[config.mk]
export PLATFORM = asap7
export DESIGN_NAME = multi_phase_signal_ctrl
export DESIGN_NICKNAME = d
export VERILOG_FILES = /design/src/rtl/multi_phase_signal_ctrl.sv
export SDC_FILE = /design/constraint.sdc
export NUM_CORES = 1
export LEC_CHECK = 0
export ABC_AREA = 1
export BUFFER_PORTS_ARGS = -buffer_cell BUFx2_ASAP7_75t_R
export CORE_MARGIN = 1
export CORE_UTILIZATION = 58
export CORNER = TC
export DETAILED_ROUTE_END_ITERATION = 10
export MAX_ROUTING_LAYER = M5
export PLACE_DENSITY_LB_ADDON = 0.12
export SYNTH_ARGS = -nofsm -noshare
export SYNTH_HDL_FRONTEND = slang
export SYNTH_SLANG_ARGS = --single-unit
export TNS_END_PERCENT = 10
[constraint.sdc]
# times in ps, capacitances in fF
create_clock -name clk -period 335 [get_ports clk]
set_clock_uncertainty 5 [all_clocks]
set_input_delay 16.75 -clock clk [delete_from_list [all_inputs] [get_ports clk]]
set_output_delay 16.75 -clock clk [all_outputs]
set_load 10 [all_outputs]
[src/rtl/multi_phase_signal_ctrl.sv]
`default_nettype none
// ============================================================================
// Module   : multi_phase_signal_ctrl
// Brief    : N-phase intersection signal controller. It latches demand per
//            phase and enforces minimum and maximum green times. Each green
//            is followed by a yellow stage and an all-red clearance stage.
//            Pending phases are served round-robin, and phase 0 is the rest
//            phase after reset.
//            Optional emergency preemption is built when the macro
//            SIGNAL_PREEMPT_EN is defined. It adds the ports preempt and
//            preempt_phase.
// Revision : 1.0 - initial release
// ============================================================================
module multi_phase_signal_ctrl #(
  parameter int NUM_PHASES  = 4,
  parameter int GREEN_MIN   = 5,
  parameter int GREEN_MAX   = 20,
  parameter int YELLOW_TIME = 4,
  parameter int ALLRED_TIME = 2,
  parameter int TW          = 8
) (
  input  logic                          clk,
  input  logic                          rst,
  input  logic [NUM_PHASES-1:0]         demand,
`ifdef SIGNAL_PREEMPT_EN
  input  logic                          preempt,
  input  logic [$clog2(NUM_PHASES)-1:0] preempt_phase,
`endif
  output logic [2*NUM_PHASES-1:0]       lights,
  output logic [$clog2(NUM_PHASES)-1:0] active_phase,
  output logic [1:0]                    stage,
  output logic [NUM_PHASES-1:0]         pending
);

  localparam int PW = $clog2(NUM_PHASES);

  // Last timer value of each timed stage
  localparam logic [TW-1:0] C_GMIN_LAST = TW'(GREEN_MIN - 1);
  localparam logic [TW-1:0] C_GMAX_LAST = TW'(GREEN_MAX - 1);
  localparam logic [TW-1:0] C_Y_LAST    = TW'(YELLOW_TIME - 1);
  localparam logic [TW-1:0] C_AR_LAST   = TW'(ALLRED_TIME - 1);

  typedef enum logic [1:0] {
    ST_GREEN  = 2'd0,
    ST_YELLOW = 2'd1,
    ST_ALLRED = 2'd2
  } stage_e;

  stage_e                  stage_q, stage_d;
  logic [PW-1:0]           phase_q, phase_d;
  logic [TW-1:0]           timer_q, timer_d;
  logic [NUM_PHASES-1:0]   pending_q, pending_d;

  logic [NUM_PHASES-1:0]   w_phase_onehot;
  logic [NUM_PHASES-1:0]   w_green_mask;
  logic                    w_other_pend;
  logic                    w_normal_exit;
  logic                    w_go_yellow;
  logic [PW-1:0]           w_rr_phase;
  logic                    w_rr_found;
  logic [PW-1:0]           w_next_phase;

  assign w_phase_onehot = {{(NUM_PHASES-1){1'b0}}, 1'b1} << phase_q;
  // The active phase does not latch its own demand while it is green
  assign w_green_mask   = (stage_q == ST_GREEN) ? w_phase_onehot : '0;
  assign w_other_pend   = |(pending_q & ~w_phase_onehot);
  assign w_normal_exit  = (timer_q >= C_GMIN_LAST) && w_other_pend &&
                          (!demand[phase_q] || (timer_q == C_GMAX_LAST));

`ifdef SIGNAL_PREEMPT_EN
  logic w_pre_valid;
  // An out-of-range preempt_phase is ignored entirely
  assign w_pre_valid  = preempt &&
                        ({1'b0, preempt_phase} < (PW+1)'(NUM_PHASES));
  assign w_go_yellow  = w_pre_valid ? (phase_q != preempt_phase) : w_normal_exit;
  assign w_next_phase = w_pre_valid ? preempt_phase : w_rr_phase;
`else
  assign w_go_yellow  = w_normal_exit;
  assign w_next_phase = w_rr_phase;
`endif

  // Round-robin search: first pending phase after the active one, else phase 0
  always_comb begin
    w_rr_found = 1'b0;
    w_rr_phase = '0;
    for (int k = 1; k <= NUM_PHASES; k++) begin
      if (!w_rr_found && pending_q[(int'(phase_q) + k) % NUM_PHASES]) begin
        w_rr_found = 1'b1;
        w_rr_phase = PW'((int'(phase_q) + k) % NUM_PHASES);
      end
    end
  end

  // Next-state logic for stage, phase, timer and the demand latch
  always_comb begin
    stage_d   = stage_q;
    phase_d   = phase_q;
    timer_d   = timer_q;
    pending_d = pending_q | (demand & ~w_green_mask);
    case (stage_q)
      ST_GREEN: begin
        if (w_go_yellow) begin
          stage_d = ST_YELLOW;
          timer_d = '0;
        end else if (timer_q != C_GMAX_LAST) begin
          timer_d = timer_q + 1'b1;
        end
      end
      ST_YELLOW: begin
        if (timer_q == C_Y_LAST) begin
          stage_d = ST_ALLRED;
          timer_d = '0;
        end else begin
          timer_d = timer_q + 1'b1;
        end
      end
      ST_ALLRED: begin
        if (timer_q == C_AR_LAST) begin
          stage_d = ST_GREEN;
          timer_d = '0;
          phase_d = w_next_phase;
          // Entering green services the request; this clear beats a new set
          pending_d[w_next_phase] = 1'b0;
        end else begin
          timer_d = timer_q + 1'b1;
        end
      end
      default: begin
        stage_d   = ST_GREEN;
        phase_d   = '0;
        timer_d   = '0;
        pending_d = '0;
      end
    endcase
  end

  // State register with synchronous reset to phase 0 green
  always_ff @(posedge clk) begin
    if (rst) begin
      stage_q   <= ST_GREEN;
      phase_q   <= '0;
      timer_q   <= '0;
      pending_q <= '0;
    end else begin
      stage_q   <= stage_d;
      phase_q   <= phase_d;
      timer_q   <= timer_d;
      pending_q <= pending_d;
    end
  end

  // Light decode: only the active phase can be non-RED, and none in all-red
  for (genvar i = 0; i < NUM_PHASES; i++) begin : g_lights
    assign lights[2*i+1:2*i] =
      (phase_q != PW'(i))        ? 2'b00 :
      (stage_q == ST_GREEN)      ? 2'b10 :
      (stage_q == ST_YELLOW)     ? 2'b01 : 2'b00;
  end

  assign active_phase = phase_q;
  assign stage        = stage_q;
  assign pending      = pending_q;

endmodule
`default_nettype wire
Word-level counts from Yosys, hierarchy flattened:

Cells that the tools add are included.

* flip-flop bits (word level): 16
* input bits: 6
* output and inout port bits: 16
* logic and storage cells: 107

* add/subtract/negate cells: 5
* order comparisons: 8
* equality and inequality tests: 13
* shift-type cells: 1
* muxes and demuxes: 43
* bitwise gates (word level): 12
* reduce and logical (&&, ||, !) cells: 21

Operators by type and width (number)
* 2-to-1 mux 8 bit: 4
* 2-to-1 mux 2 bit: 13
* one-hot mux 8 bit (3 select lines): 1
* < comparator 3 x 4 -> 1 bit (second input constant): 4
* 2-to-1 mux 1 bit: 14
* AND 4 bit: 3
* NOT 4 bit: 3
* binary-select mux 1 bit (select 2 bit): 5
* inequality test 2 bit (second input constant): 5
* OR reduction 2 bit: 5
* adder 8 x 1 -> 8 bit (second input constant): 1
* == test 8 x 1 -> 1 bit (second input constant): 1
* == test 8 x 2 -> 1 bit (second input constant): 1
* == test 8 x 5 -> 1 bit (second input constant): 1
* greater-or-equal comparator 8 x 3 -> 1 bit (second input constant): 1
* 2-to-1 mux 4 bit: 2
* inequality test 8 x 5 -> 1 bit (second input constant): 1
* one-hot mux 4 bit (2 select lines): 1
* logical AND 1 bit: 6
* < comparator 2 x 3 -> 1 bit (second input constant): 2
* one-hot mux 2 bit (3 select lines): 1
* adder 2 x 1 -> 2 bit (second input constant): 2
* adder 2 bit (second input constant): 2
* AND 1 bit (first input constant): 4
* 17 further kinds: 20

Depth between registers and ports, before layout:

Gate-level depths: netlist (run 1).

* word-level depth: 24
* depth in mapped cells: 10

Worst setup path before layout (run 1):

Ideal clock, no wire load.

* path type: register -> register
* start: reg phase_q[0] (netlist: active_phase[0])
* end: reg stage_q[0] (netlist: stage[0])
* arrival time: 284.6 ps
* data required time: 308.6 ps
* slack: 24.0 ps
* stages on the path, launching flop included: 10
* path buffers: 0
* clock period less this slack: 311.0 ps
* cells stage by stage: DFFHQNx1 -> INVx6 -> NOR2x1 -> NOR2x1 -> NAND2x2 -> NOR2x2 -> NOR2x2 -> AOI21x1 -> OAI21x1 -> AOI21x1

* longest elaborated chain between the ends: 8
* elaborated cells on any way between the ends: 12
* classes of those cells: eq/ne (1); shift (1); mux (2); bitwise (2); reduce/logical (6)

RTL lines
* start: declaration: line 50 `logic [PW-1:0] phase_q, phase_d;`
* start signal: assignment: line 146 `phase_q <= phase_d;`
* << shifter 1 x 2 -> 4 bit: line 63 `assign w_phase_onehot = {{(NUM_PHASES-1){1'b0}}, 1'b1} << phase_q;`
* NOT 4 bit: line 66 `assign w_other_pend = |(pending_q & ~w_phase_onehot);`
* AND 4 bit: line 66
* OR reduction 4 bit: line 66
* logical AND 1 bit: line 67 `assign w_normal_exit = (timer_q >= C_GMIN_LAST) && w_other_pend &&`
* logical AND 1 bit *: line 67
* inequality test 2 bit (no source line) *
* AND reduction 3 bit (no source line) *
* end signal: assignment: line 145 `stage_q <= stage_d;`
* end: declaration: line 49 `stage_e stage_q, stage_d;`

Every way passes the cells marked *; elsewhere a longest branch is shown, timed or not. The select of a mux whose other input is x is not followed.
A chain may end at the register's enable or synchronous reset.

Worst setup path in the final report (run 1):

* start: reg phase_q[0] (netlist: active_phase[0])
* end: reg timer_q[2]

* longest elaborated chain between the ends: 8
* elaborated cells on any way between the ends: 13
* classes of those cells: eq/ne (1); shift (1); mux (4); bitwise (2); reduce/logical (5)

RTL lines
* << shifter 1 x 2 -> 4 bit: line 63
* NOT 4 bit: line 66
* AND 4 bit: line 66
* OR reduction 4 bit: line 66
* logical AND 1 bit: line 67
* logical AND 1 bit *: line 67
* 2-to-1 mux 8 bit: line 102 `if (w_go_yellow) begin`
* one-hot mux 8 bit (3 select lines): line 100 `case (stage_q)`
* end signal: assignment: line 147 `timer_q <= timer_d;`
* end: declaration: line 51 `logic [TW-1:0] timer_q, timer_d;`

Marks and branches as above.

==> impl_results.md, run 1 <==
* Outcome: complete, no violations
* Total count of max-transition violations in the final report at 0
* Share of cells above drive strength 1 at 30.2%
* Worst relative slew slack at 70.7%
* Maximum single-stage delay on the critical path at 58 ps
* Die area at 64.9 sq um
* Number of buffers added by the clock tree synthesis step at 3
* Slew at the pin closest to its max-slew limit at 93.8 ps
* Net switching fraction of the power at 35.1%
* Pin count of the biggest net entering global routing at 17
* Area inside the core boundary at 35.6 sq um
* Nature of the critical path endpoint: flop
* H-Tree Depth at 1
* Launching element type of the critical path: flop
* Final hold violation count at 0
* Antenna fix cells at 0
* Cell seen most often among critical-path stages: NOR2x2_ASAP7_75t_R
* Die width at 8.06 um
* Resized cells post-CTS at 0
* Synthesis-stage register bit count at 16
* Sinks on Clock Net at 16
* Critical-path cell list: BUFx6f, INVx6, NAND2x1, OAI22x1, NOR2x2, NOR2x2, INVx2, AOI21x1, OAI21x1, NOR3x1
* Total of hold buffers inserted after clock tree synthesis at 0
* Average cell area after synthesis at 0.116 sq um
* PD cells at 5600 mW/mm^2
* Sequential group share of total power at 46.1%
* Final worst path period share at 94.7%
* Port Buffers at 21
* Worst-path fanout max at 12
* Synthesis Warnings at 1
* Later-pin clock latency in the skew report at 44 ps
* Unrepaired setup endpoints after global routing: false
* TNS Setup at 0 ps
* Fmax at 3150 MHz
* Effective utilization at floorplan at 59.8%
* Die height at 8.06 um
* Syn-to-layout area delta at 12.6%
* Kind of path behind the tightest hold check: primary input to flop
* Number of nets produced by synthesis at 190
* Number of max-capacitance violations reported at 0
* RD Place Congestion at 0.579
* Post-synthesis instance area at 21.3 sq um
* WL final at 387 um
* Wire length of the first global-routing pass at 680 um
* Slowest CP cell: DFFHQNx1_ASAP7_75t_R
* Final nets at 212
* Overall via count from detail_route at 1498
* Worst slack, placed at 22.8 ps
* GRT Overall Usage at 10.4%
* Cell-internal power at 0.0871 mW
* Required arrival time at the worst endpoint at 369 ps
* Wire length per cell after detailed routing at 1.55 um
* Top post-synthesis cells by area: DFFHQNx1_ASAP7_75t_R 22%, NOR2x1_ASAP7_75t_R 9.9%, AOI21x1_ASAP7_75t_R 8.2%
* Clock tree from TritonCTS: done
* Library cell with the largest summed area after synthesis: DFFHQNx1_ASAP7_75t_R
* Remaining antenna violation count after routing at 0
* Async set-or-reset flop fraction in the synthesized netlist at 0%
* Detailed-routed wire length on M3 at 220 um
* Post-CTS setup-driven buffer insertion count at 0
* Fraction of synthesized cell area taken by the top area cell type at 21.9%
* Number of I/O pins at 22
* Leakage power figure at 21.7 nW
* Final Util at 67.3%
* Class of the most critical setup path: flop to flop
* Number of vias per cell at 6.02
* Buffer depth of the longest clock path at 2
* Number of rows in the core area at 22
* M4 layer wire length in the routed design at 22 um
* Combinational fraction of design power at 28.8%
* Clock power share at 25.1%
* Clock transition at path regs at 31 ps
* Post-layout power at 0.134 mW
* Most instantiated flip-flop cell in the synthesis netlist: DFFHQNx1_ASAP7_75t_R
* Root buf cell: BUFx2_ASAP7_75t_R
* Maximum vdd drop at 0.00196 V
* Number of cells produced by synthesis at 184
* Worst-case setup margin in the final layout at 17.8 ps
* Vias in the first global route at 1526
* Pre-Repair DR Iteration Count at 4
* Count of final setup violators at 0
* Yosys cell types at 28
* Post-route DRC violation count at 0
* Filler instances at 210
* Leading cell types in the layout, fill and taps excluded: 24 x INVx1_ASAP7_75t_R, 24 x NOR2x1_ASAP7_75t_R, 24 x BUFx2_ASAP7_75t_R
* DRC marker count from the first detailed-route iteration at 17
* Hpwl dp at 322 um
* Total congestion overflow after global routing at 0
* Data arrival, critical path at 351 ps
* Switching power summed over all nets at 0.0471 mW
* Clock period minus final worst setup slack at 317 ps
* Sequential share of the synthesized area at 21.9%
* M2 layer wirelength in the final routing at 134 um
-- routing by layer --
metal / up-vias / part of all wire (%) / global-route usage (%)
M7: - / 0 / -
M6: 0 / 0 / -
M5: 0 / 2.3 / 1.92
M4: 12 / 5.7 / 1.83
M3: 56 / 57 / 18.6
M2: 793 / 35 / 15.9
M1: 637 / - / -
-- cell usage after synthesis (2+ instances only) --
cell type and n:
INVx2_ASAP7_75t_R 2, OAI22x1_ASAP7_75t_R 3, BUFx2_ASAP7_75t_R 4, INVx1_ASAP7_75t_R 24, AOI21x1_ASAP7_75t_R 15, NAND2x1_ASAP7_75t_R 17, DFFHQNx1_ASAP7_75t_R 16, NOR2x2_ASAP7_75t_R 7
NOR3x1_ASAP7_75t_R 7, AND3x1_ASAP7_75t_R 3, AO21x1_ASAP7_75t_R 5, XOR2x2_ASAP7_75t_R 2, NAND3x1_ASAP7_75t_R 2, OR3x1_ASAP7_75t_R 10, AND2x2_ASAP7_75t_R 6, NAND2x2_ASAP7_75t_R 5
NOR2x1_ASAP7_75t_R 24, AND4x1_ASAP7_75t_R 2, OA21x2_ASAP7_75t_R 9, OAI21x1_ASAP7_75t_R 13
-- logic make-up (layout without fill, tap and decap cells) --
family,count (synthesis),after routing,synth area share (%)
buffers and inverters,34,55,9.73
XOR/XNOR,3,3,2.26
flip-flops,16,16,21.9
AO/OA/AOI/OAI,46,46,24.6
AND/OR/NAND/NOR,85,85,41.5
-- per-stage QoR --
step	instances	hold WS [ps]	cell area, sq um
floorplan	184	32.5	21.3
finish	249	6.84	24.0
CTS	249	6.20	24.0
global placement	245	58.3	23.6
global route	249	9.45	24.0
detailed placement	245	60.0	23.6
-- sequential cells by signal, summed over array words and instances, names as in the netlist --
register	cells
stage	2
active_phase	2
pending	4
timer_q	8
-- layout make-up --
type | count | area (sq um) | share of cell area (%)
clock buffers | 4 | 0.335 | 1.40
inverters | 28 | 1.37 | 5.72
multi-input cells | 134 | 14.6 | 60.7
flip-flops and latches | 16 | 4.67 | 19.5
well taps | 44 | 1.28 | 5.35
repair buffers | 23 | 1.76 | 7.36
-- path summary, 6_finish.rpt --
kind	from	endpoint	slack [ps]	depth (start not counted)
worst max register to register	active_phase[0]	timer_q[2]	18	10
worst min register to register	timer_q[7]	timer_q[7]	81	3
worst min-delay path	rst	timer_q[1]	7	2
worst max-delay path	active_phase[0]	timer_q[2]	18	10
-- power by group through the flow --
stage / logic (mW) / registers [mW] / clock network [mW]
final: 0.0387 / 0.0619 / 0.0337
after global routing: 0.0404 / 0.0621 / 0.0354
after CTS: 0.0388 / 0.0619 / 0.0339
after detailed placement: 0.0387 / 0.0644 / 0
after global placement: 0.0384 / 0.0643 / 0
after floorplan: 0.0343 / 0.0636 / 0
-- critical path, delay by kind of cell (launching register included) --
kind                   cells  cell delay, ps
buffers and inverters      3              62
and+or+nand+nor            4              83
AOI/OAI and AO/OA          3              98
DFF                        1              58
Note: power is estimated with default switching activity, not from simulation.
==> run 2: changes to the inputs <==
--- a/config.mk
+++ b/config.mk
@@ -12,7 +12,7 @@
 export CORNER = TC
 export DETAILED_ROUTE_END_ITERATION = 10
 export MAX_ROUTING_LAYER = M5
-export PLACE_DENSITY_LB_ADDON = 0.12
+export PLACE_DENSITY = 0.88
 export SYNTH_ARGS = -nofsm -noshare
 export SYNTH_HDL_FRONTEND = slang
 export SYNTH_SLANG_ARGS = --single-unit
==> run 2 against run 1 <==
Sequential power hardly changed. Non-clock buffer count unchanged. Power is 0.85% lower. Worst hold slack improved by 0.39 ps. Final cell count stayed put. Sequential cell count unchanged. Clock power is 3% lower. Critical endpoint unchanged.
==> impl_results.md, run 2 (synthesized netlist as in run 1, its figures left out) <==
* M2 layer wirelength in the final routing at 145 um
* Sequential group share of total power at 46.5%
* Filler instances at 185
* Detailed-routed wire length on M3 at 173 um
* Outcome: complete, no violations
* Maximum single-stage delay on the critical path at 58 ps
* Port Buffers at 21
* Effective utilization at floorplan at 59.8%
* Total count of max-transition violations in the final report at 0
* Kind of path behind the tightest hold check: primary input to flop
* Net switching fraction of the power at 34.6%
* Cell-internal power at 0.0871 mW
* Die width at 8.06 um
* Total placed instance area at 23.6 sq um
* Overall via count from detail_route at 1523
* Vias in the first global route at 1475
* Fmax at 3160 MHz
* Die area at 64.9 sq um
* Top layer used by detailed routing: M5
* Maximum vdd drop at 0.00198 V
* TNS Setup at 0 ps
* Hpwl dp at 310 um
* Cell seen most often among critical-path stages: NOR2x2_ASAP7_75t_R
* Resized cells post-CTS at 0
* Clock transition at path regs at 29 ps
* M4 layer wire length in the routed design at 29 um
* Worst relative slew slack at 70.4%
* Critical-path cell list: BUFx6f, INVx6, NAND2x1, OAI22x1, NOR2x2, NOR2x2, INVx2, AOI21x1, OAI21x1, NOR3x1
* Total of hold buffers inserted after clock tree synthesis at 0
* Area inside the core boundary at 35.6 sq um
* Pin count of the biggest net entering global routing at 17
* Switching power summed over all nets at 0.0460 mW
* Clock power share at 24.5%
* Launching element type of the critical path: flop
* PD cells at 5550 mW/mm^2
* Worst slack, placed at 23.9 ps
* Leakage power figure at 21.7 nW
* Die height at 8.06 um
* H-Tree Depth at 1
* Register name with the most flops: timer_q
* Wire length per cell after detailed routing at 1.43 um
* Final nets at 212
* Slew at the pin closest to its max-slew limit at 94.6 ps
* Leading cell types in the layout, fill and taps excluded: 24 x INVx1_ASAP7_75t_R, 24 x NOR2x1_ASAP7_75t_R, 24 x BUFx2_ASAP7_75t_R
* Final worst path period share at 94.5%
* Final std cell area, no fill at 24.0 sq um
* Syn-to-layout area delta at 12.6%
* Post-route DRC violation count at 0
* Post-CTS setup-driven buffer insertion count at 0
* Combinational fraction of design power at 29.0%
* WL final at 357 um
* Clock period minus final worst setup slack at 317 ps
* Worst-path fanout max at 12
* GRT Overall Usage at 9.43%
* Register cell area after layout at 4.67 sq um
* Buffer depth of the longest clock path at 2
* Required arrival time at the worst endpoint at 368 ps
* Worst-case setup margin in the final layout at 18.3 ps
* Clock tree from TritonCTS: done
* Number of max-capacitance violations reported at 0
* Count of final setup violators at 0
* Wire length of the first global-routing pass at 628 um
* Total congestion overflow after global routing at 0
* Flip-flop count of the largest register after layout at 8
* Final hold violation count at 0
* Share of cells above drive strength 1 at 30.2%
* Data arrival, critical path at 350 ps
* Number of I/O pins at 22
* Slowest CP cell: DFFHQNx1_ASAP7_75t_R
* Number of vias per cell at 6.12
* Root buf cell: BUFx2_ASAP7_75t_R
* Later-pin clock latency in the skew report at 44 ps
* RD Place Congestion at 0.588
* Number of buffers added by the clock tree synthesis step at 3
* Nature of the critical path endpoint: flop
* Unrepaired setup endpoints after global routing: false
* Antenna fix cells at 0
* Pre-Repair DR Iteration Count at 3
* Sinks on Clock Net at 16
* Area of combinational cells with multiple inputs at 14.6 sq um
* Final Hold Slack at 7.23 ps
* Class of the most critical setup path: flop to flop
* DRC marker count from the first detailed-route iteration at 24
* Remaining antenna violation count after routing at 0
* Number of rows in the core area at 22
==> run 2: critical path, delay by kind of cell (launching register included) <==
| family | cells | cell delay (ps) |
|---|---|---|
| simple gates | 4 | 83 |
| compound gates | 3 | 99 |
| buf+inv | 3 | 61 |
| flops | 1 | 58 |
==> run 2: final timing paths <==
path | from | slack [ps] | to | depth (start not counted)
worst max-delay path | active_phase[0] | 18 | timer_q[2] | 10
worst max register to register | active_phase[0] | 18 | timer_q[2] | 10
worst min-delay path | rst | 7 | active_phase[1] | 2
worst min register to register | timer_q[7] | 81 | timer_q[7] | 3
==> run 2: through the flow <==
stage          power, mW  std cells  utilization, %
2_1_floorplan     0.0979        184               -
3_3_place_gp       0.103        245            66.4
3_5_place_dp       0.103        245            66.4
4_1_cts            0.133        249            67.3
5_1_grt            0.137        249            67.3
6_report           0.133        249            67.3
==> run 2: metal layers <==
layer | GRT usage (%) | vias up
M7 | - | -
M6 | - | 0
M5 | 1.52 | 0
M4 | 1.51 | 22
M3 | 14.8 | 82
M2 | 17.0 | 782
M1 | - | 637
==> run 2: area by class of cell <==
class | instances | share of cell area [%]
Sequential cell | 16 | 19.5
Timing Repair Buffer | 23 | 7.36
Multi-Input combinational cell | 134 | 60.7
Tap cell | 44 | 5.35
Clock buffer | 4 | 1.40
Inverter | 28 | 5.72
==> run 2: power groups by stage <==
stage                     Sequential [mW]  Combinational, mW  Clock [mW]
after floorplan                    0.0636             0.0343           0
after global placement             0.0643             0.0383           0
after detailed placement           0.0644             0.0385           0
after CTS                          0.0620             0.0387      0.0328
after global routing               0.0622             0.0401      0.0342
final                              0.0620             0.0386      0.0326
==> run 3: changes to the inputs <==
--- a/config.mk
+++ b/config.mk
@@ -8,11 +8,10 @@
 export ABC_AREA = 1
 export BUFFER_PORTS_ARGS = -buffer_cell BUFx2_ASAP7_75t_R
 export CORE_MARGIN = 1
-export CORE_UTILIZATION = 58
+export CORE_UTILIZATION = 40
 export CORNER = TC
 export DETAILED_ROUTE_END_ITERATION = 10
-export MAX_ROUTING_LAYER = M5
-export PLACE_DENSITY = 0.88
+export PLACE_DENSITY = 0.67
 export SYNTH_ARGS = -nofsm -noshare
 export SYNTH_HDL_FRONTEND = slang
 export SYNTH_SLANG_ARGS = --single-unit
==> run 3 against run 2 <==
Cell area grew 0.97%. Die area grew 33%. Sequential power about the same. Via count up 1.1%. First-iteration DRC count up 8.3%. Setup slack better by 3.1 ps. Largest cell class unchanged. Highest routed layer unchanged. Utilization down 20 points. Register-to-register slack better by 3 ps. Wire length grew 3.9%. Combinational power fell by 1%.
==> impl_results.md, run 3 (synthesized netlist as in run 1, its figures left out) <==
* Final Hold Slack at 5.33 ps
* Detailed-routed wire length on M3 at 173 um
* Unrepaired setup endpoints after global routing: false
* Crit-path leading delay family: compound AO/OA/AOI/OAI gates
* RD Place Congestion at 0.538
* Sinks on Clock Net at 16
* Worst-path fanout max at 12
* Wire length per cell after detailed routing at 1.44 um
* DRC marker count from the first detailed-route iteration at 26
* TNS Setup at 0 ps
* Flip-flop count of the largest register after layout at 8
* Data arrival, critical path at 348 ps
* Class of the most critical setup path: flop to flop
* Buffer depth of the longest clock path at 2
* Share of cells above drive strength 1 at 30.2%
* Slowest CP cell: DFFHQNx1_ASAP7_75t_R
* Maximum single-stage delay on the critical path at 58 ps
* Post-layout power at 0.133 mW
* M2 layer wirelength in the final routing at 160 um
* Fmax at 3190 MHz
* PD cells at 5510 mW/mm^2
* Kind of path behind the tightest hold check: primary input to flop
* Total congestion overflow after global routing at 0
* Port Buffers at 21
* Number of vias per cell at 5.99
* Clock transition at path regs at 30 ps
* Area inside the core boundary at 50.8 sq um
* Hpwl dp at 316 um
* Clock period minus final worst setup slack at 314 ps
* Wire length of the first global-routing pass at 624 um
* Root buf cell: BUFx2_ASAP7_75t_R
* Worst relative slew slack at 70.3%
* Final worst path period share at 93.6%
* Die height at 9.29 um
* Nature of the critical path endpoint: flop
* Clock power share at 24.9%
* Maximum vdd drop at 0.00141 V
* Startpoint of the most critical register-to-register path: active_phase[0]
* Area of combinational cells with multiple inputs at 14.6 sq um
* Register-to-register path setup slack at 21 ps
* Cell-internal power at 0.0871 mW
* Cell seen most often among critical-path stages: NOR2x2_ASAP7_75t_R
* Vias in the first global route at 1440
* Critical path launch point: active_phase[0]
* Sequential group share of total power at 46.5%
* Number of rows in the core area at 26
* Final hold violation count at 0
* GRT Overall Usage at 5.50%
* Count of final setup violators at 0
* H-Tree Depth at 1
* Start point of the worst hold path: rst
* Overall via count from detail_route at 1539
* Syn-to-layout area delta at 13.7%
* Number of max-capacitance violations reported at 0
* Register name with the most flops: timer_q
* Resized cells post-CTS at 0
* Slew at the pin closest to its max-slew limit at 94.9 ps
* Remaining antenna violation count after routing at 0
* Worst setup endpoint: timer_q[4]
* Outcome: complete, no violations
* Post-route DRC violation count at 0
* Pre-Repair DR Iteration Count at 3
* Depth of the worst register-to-register path at 10
* Leakage power figure at 21.7 nW
* Launching element type of the critical path: flop
* Number of I/O pins at 22
* Worst slack, placed at 23.1 ps
* Net switching fraction of the power at 34.6%
* Later-pin clock latency in the skew report at 44 ps
* Combinational fraction of design power at 28.6%
* Clock tree from TritonCTS: done
* Total count of max-transition violations in the final report at 0
* Switching power summed over all nets at 0.0461 mW
* Die area at 86.4 sq um
* Critical-path cell list: BUFx6f, INVx6, NAND2x1, OAI22x1, NOR2x2, NOR2x2, INVx2, AOI21x1, OAI21x1, NOR3x1
* Filler instances at 275
* Total of hold buffers inserted after clock tree synthesis at 0
* Number of buffers added by the clock tree synthesis step at 3
* Sum of buffers and inverters on the critical path at 3
* M4 layer wire length in the routed design at 23 um
* Final Util at 47.6%
* Pin count of the biggest net entering global routing at 17
* Register cell area after layout at 4.67 sq um
* Worst-case setup margin in the final layout at 21.5 ps
* Die width at 9.29 um
* Endpoint of the worst register-to-register path: timer_q[4]
* Effective utilization at floorplan at 41.9%
* Count of cell instances traversed by the critical path at 10
* Final nets at 212
* Leading cell types in the layout, fill and taps excluded: 24 x INVx1_ASAP7_75t_R, 24 x NOR2x1_ASAP7_75t_R, 24 x BUFx2_ASAP7_75t_R
* Antenna fix cells at 0
* WL final at 371 um
* Required arrival time at the worst endpoint at 369 ps
* Post-CTS setup-driven buffer insertion count at 0
run 3: power by group through the flow:
stage               sequential, mW  combinational [mW]  clock (mW)
floorplan                   0.0636              0.0343           0
global placement            0.0644              0.0385           0
detailed placement          0.0644              0.0383           0
CTS                         0.0619              0.0384      0.0339
global route                0.0621              0.0400      0.0361
finish                      0.0620              0.0382      0.0331
run 3: per-layer routing:
layer  vias to the layer above  GRT usage (%)  part of all wire, %
M6                           0              0                    0
M2                         809           13.1                   43
M3                          75           10.5                   47
M1                         637              -                    -
M4                          18           1.13                  6.2
M7                           -              0                    0
M5                           0           1.96                  3.8
run 3: worst min-delay path by stage:
stage / end / slack, ps / cells after the start
after CTS: active_phase[0] / 6 / 2
after detailed placement: active_phase[0] / 59 / 2
final: active_phase[0] / 5 / 2
after floorplan: stage[1] / 32 / 2
after global placement: active_phase[0] / 60 / 2
after global routing: active_phase[0] / 6 / 2
run 3: final cells by class:
class                           count  area share, %
Multi-Input combinational cell    134           60.1
Sequential cell                    16           19.3
Timing Repair Buffer               23           7.29
Tap cell                           52           6.27
Inverter                           28           5.66
Clock buffer                        4           1.39
run 3: through the flow:
step	cell area [sq um]	std cells
4_1_cts	24.2	257
6_report	24.2	257
2_1_floorplan	21.3	184
5_1_grt	24.2	257
3_5_place_dp	23.9	253
3_3_place_gp	23.9	253
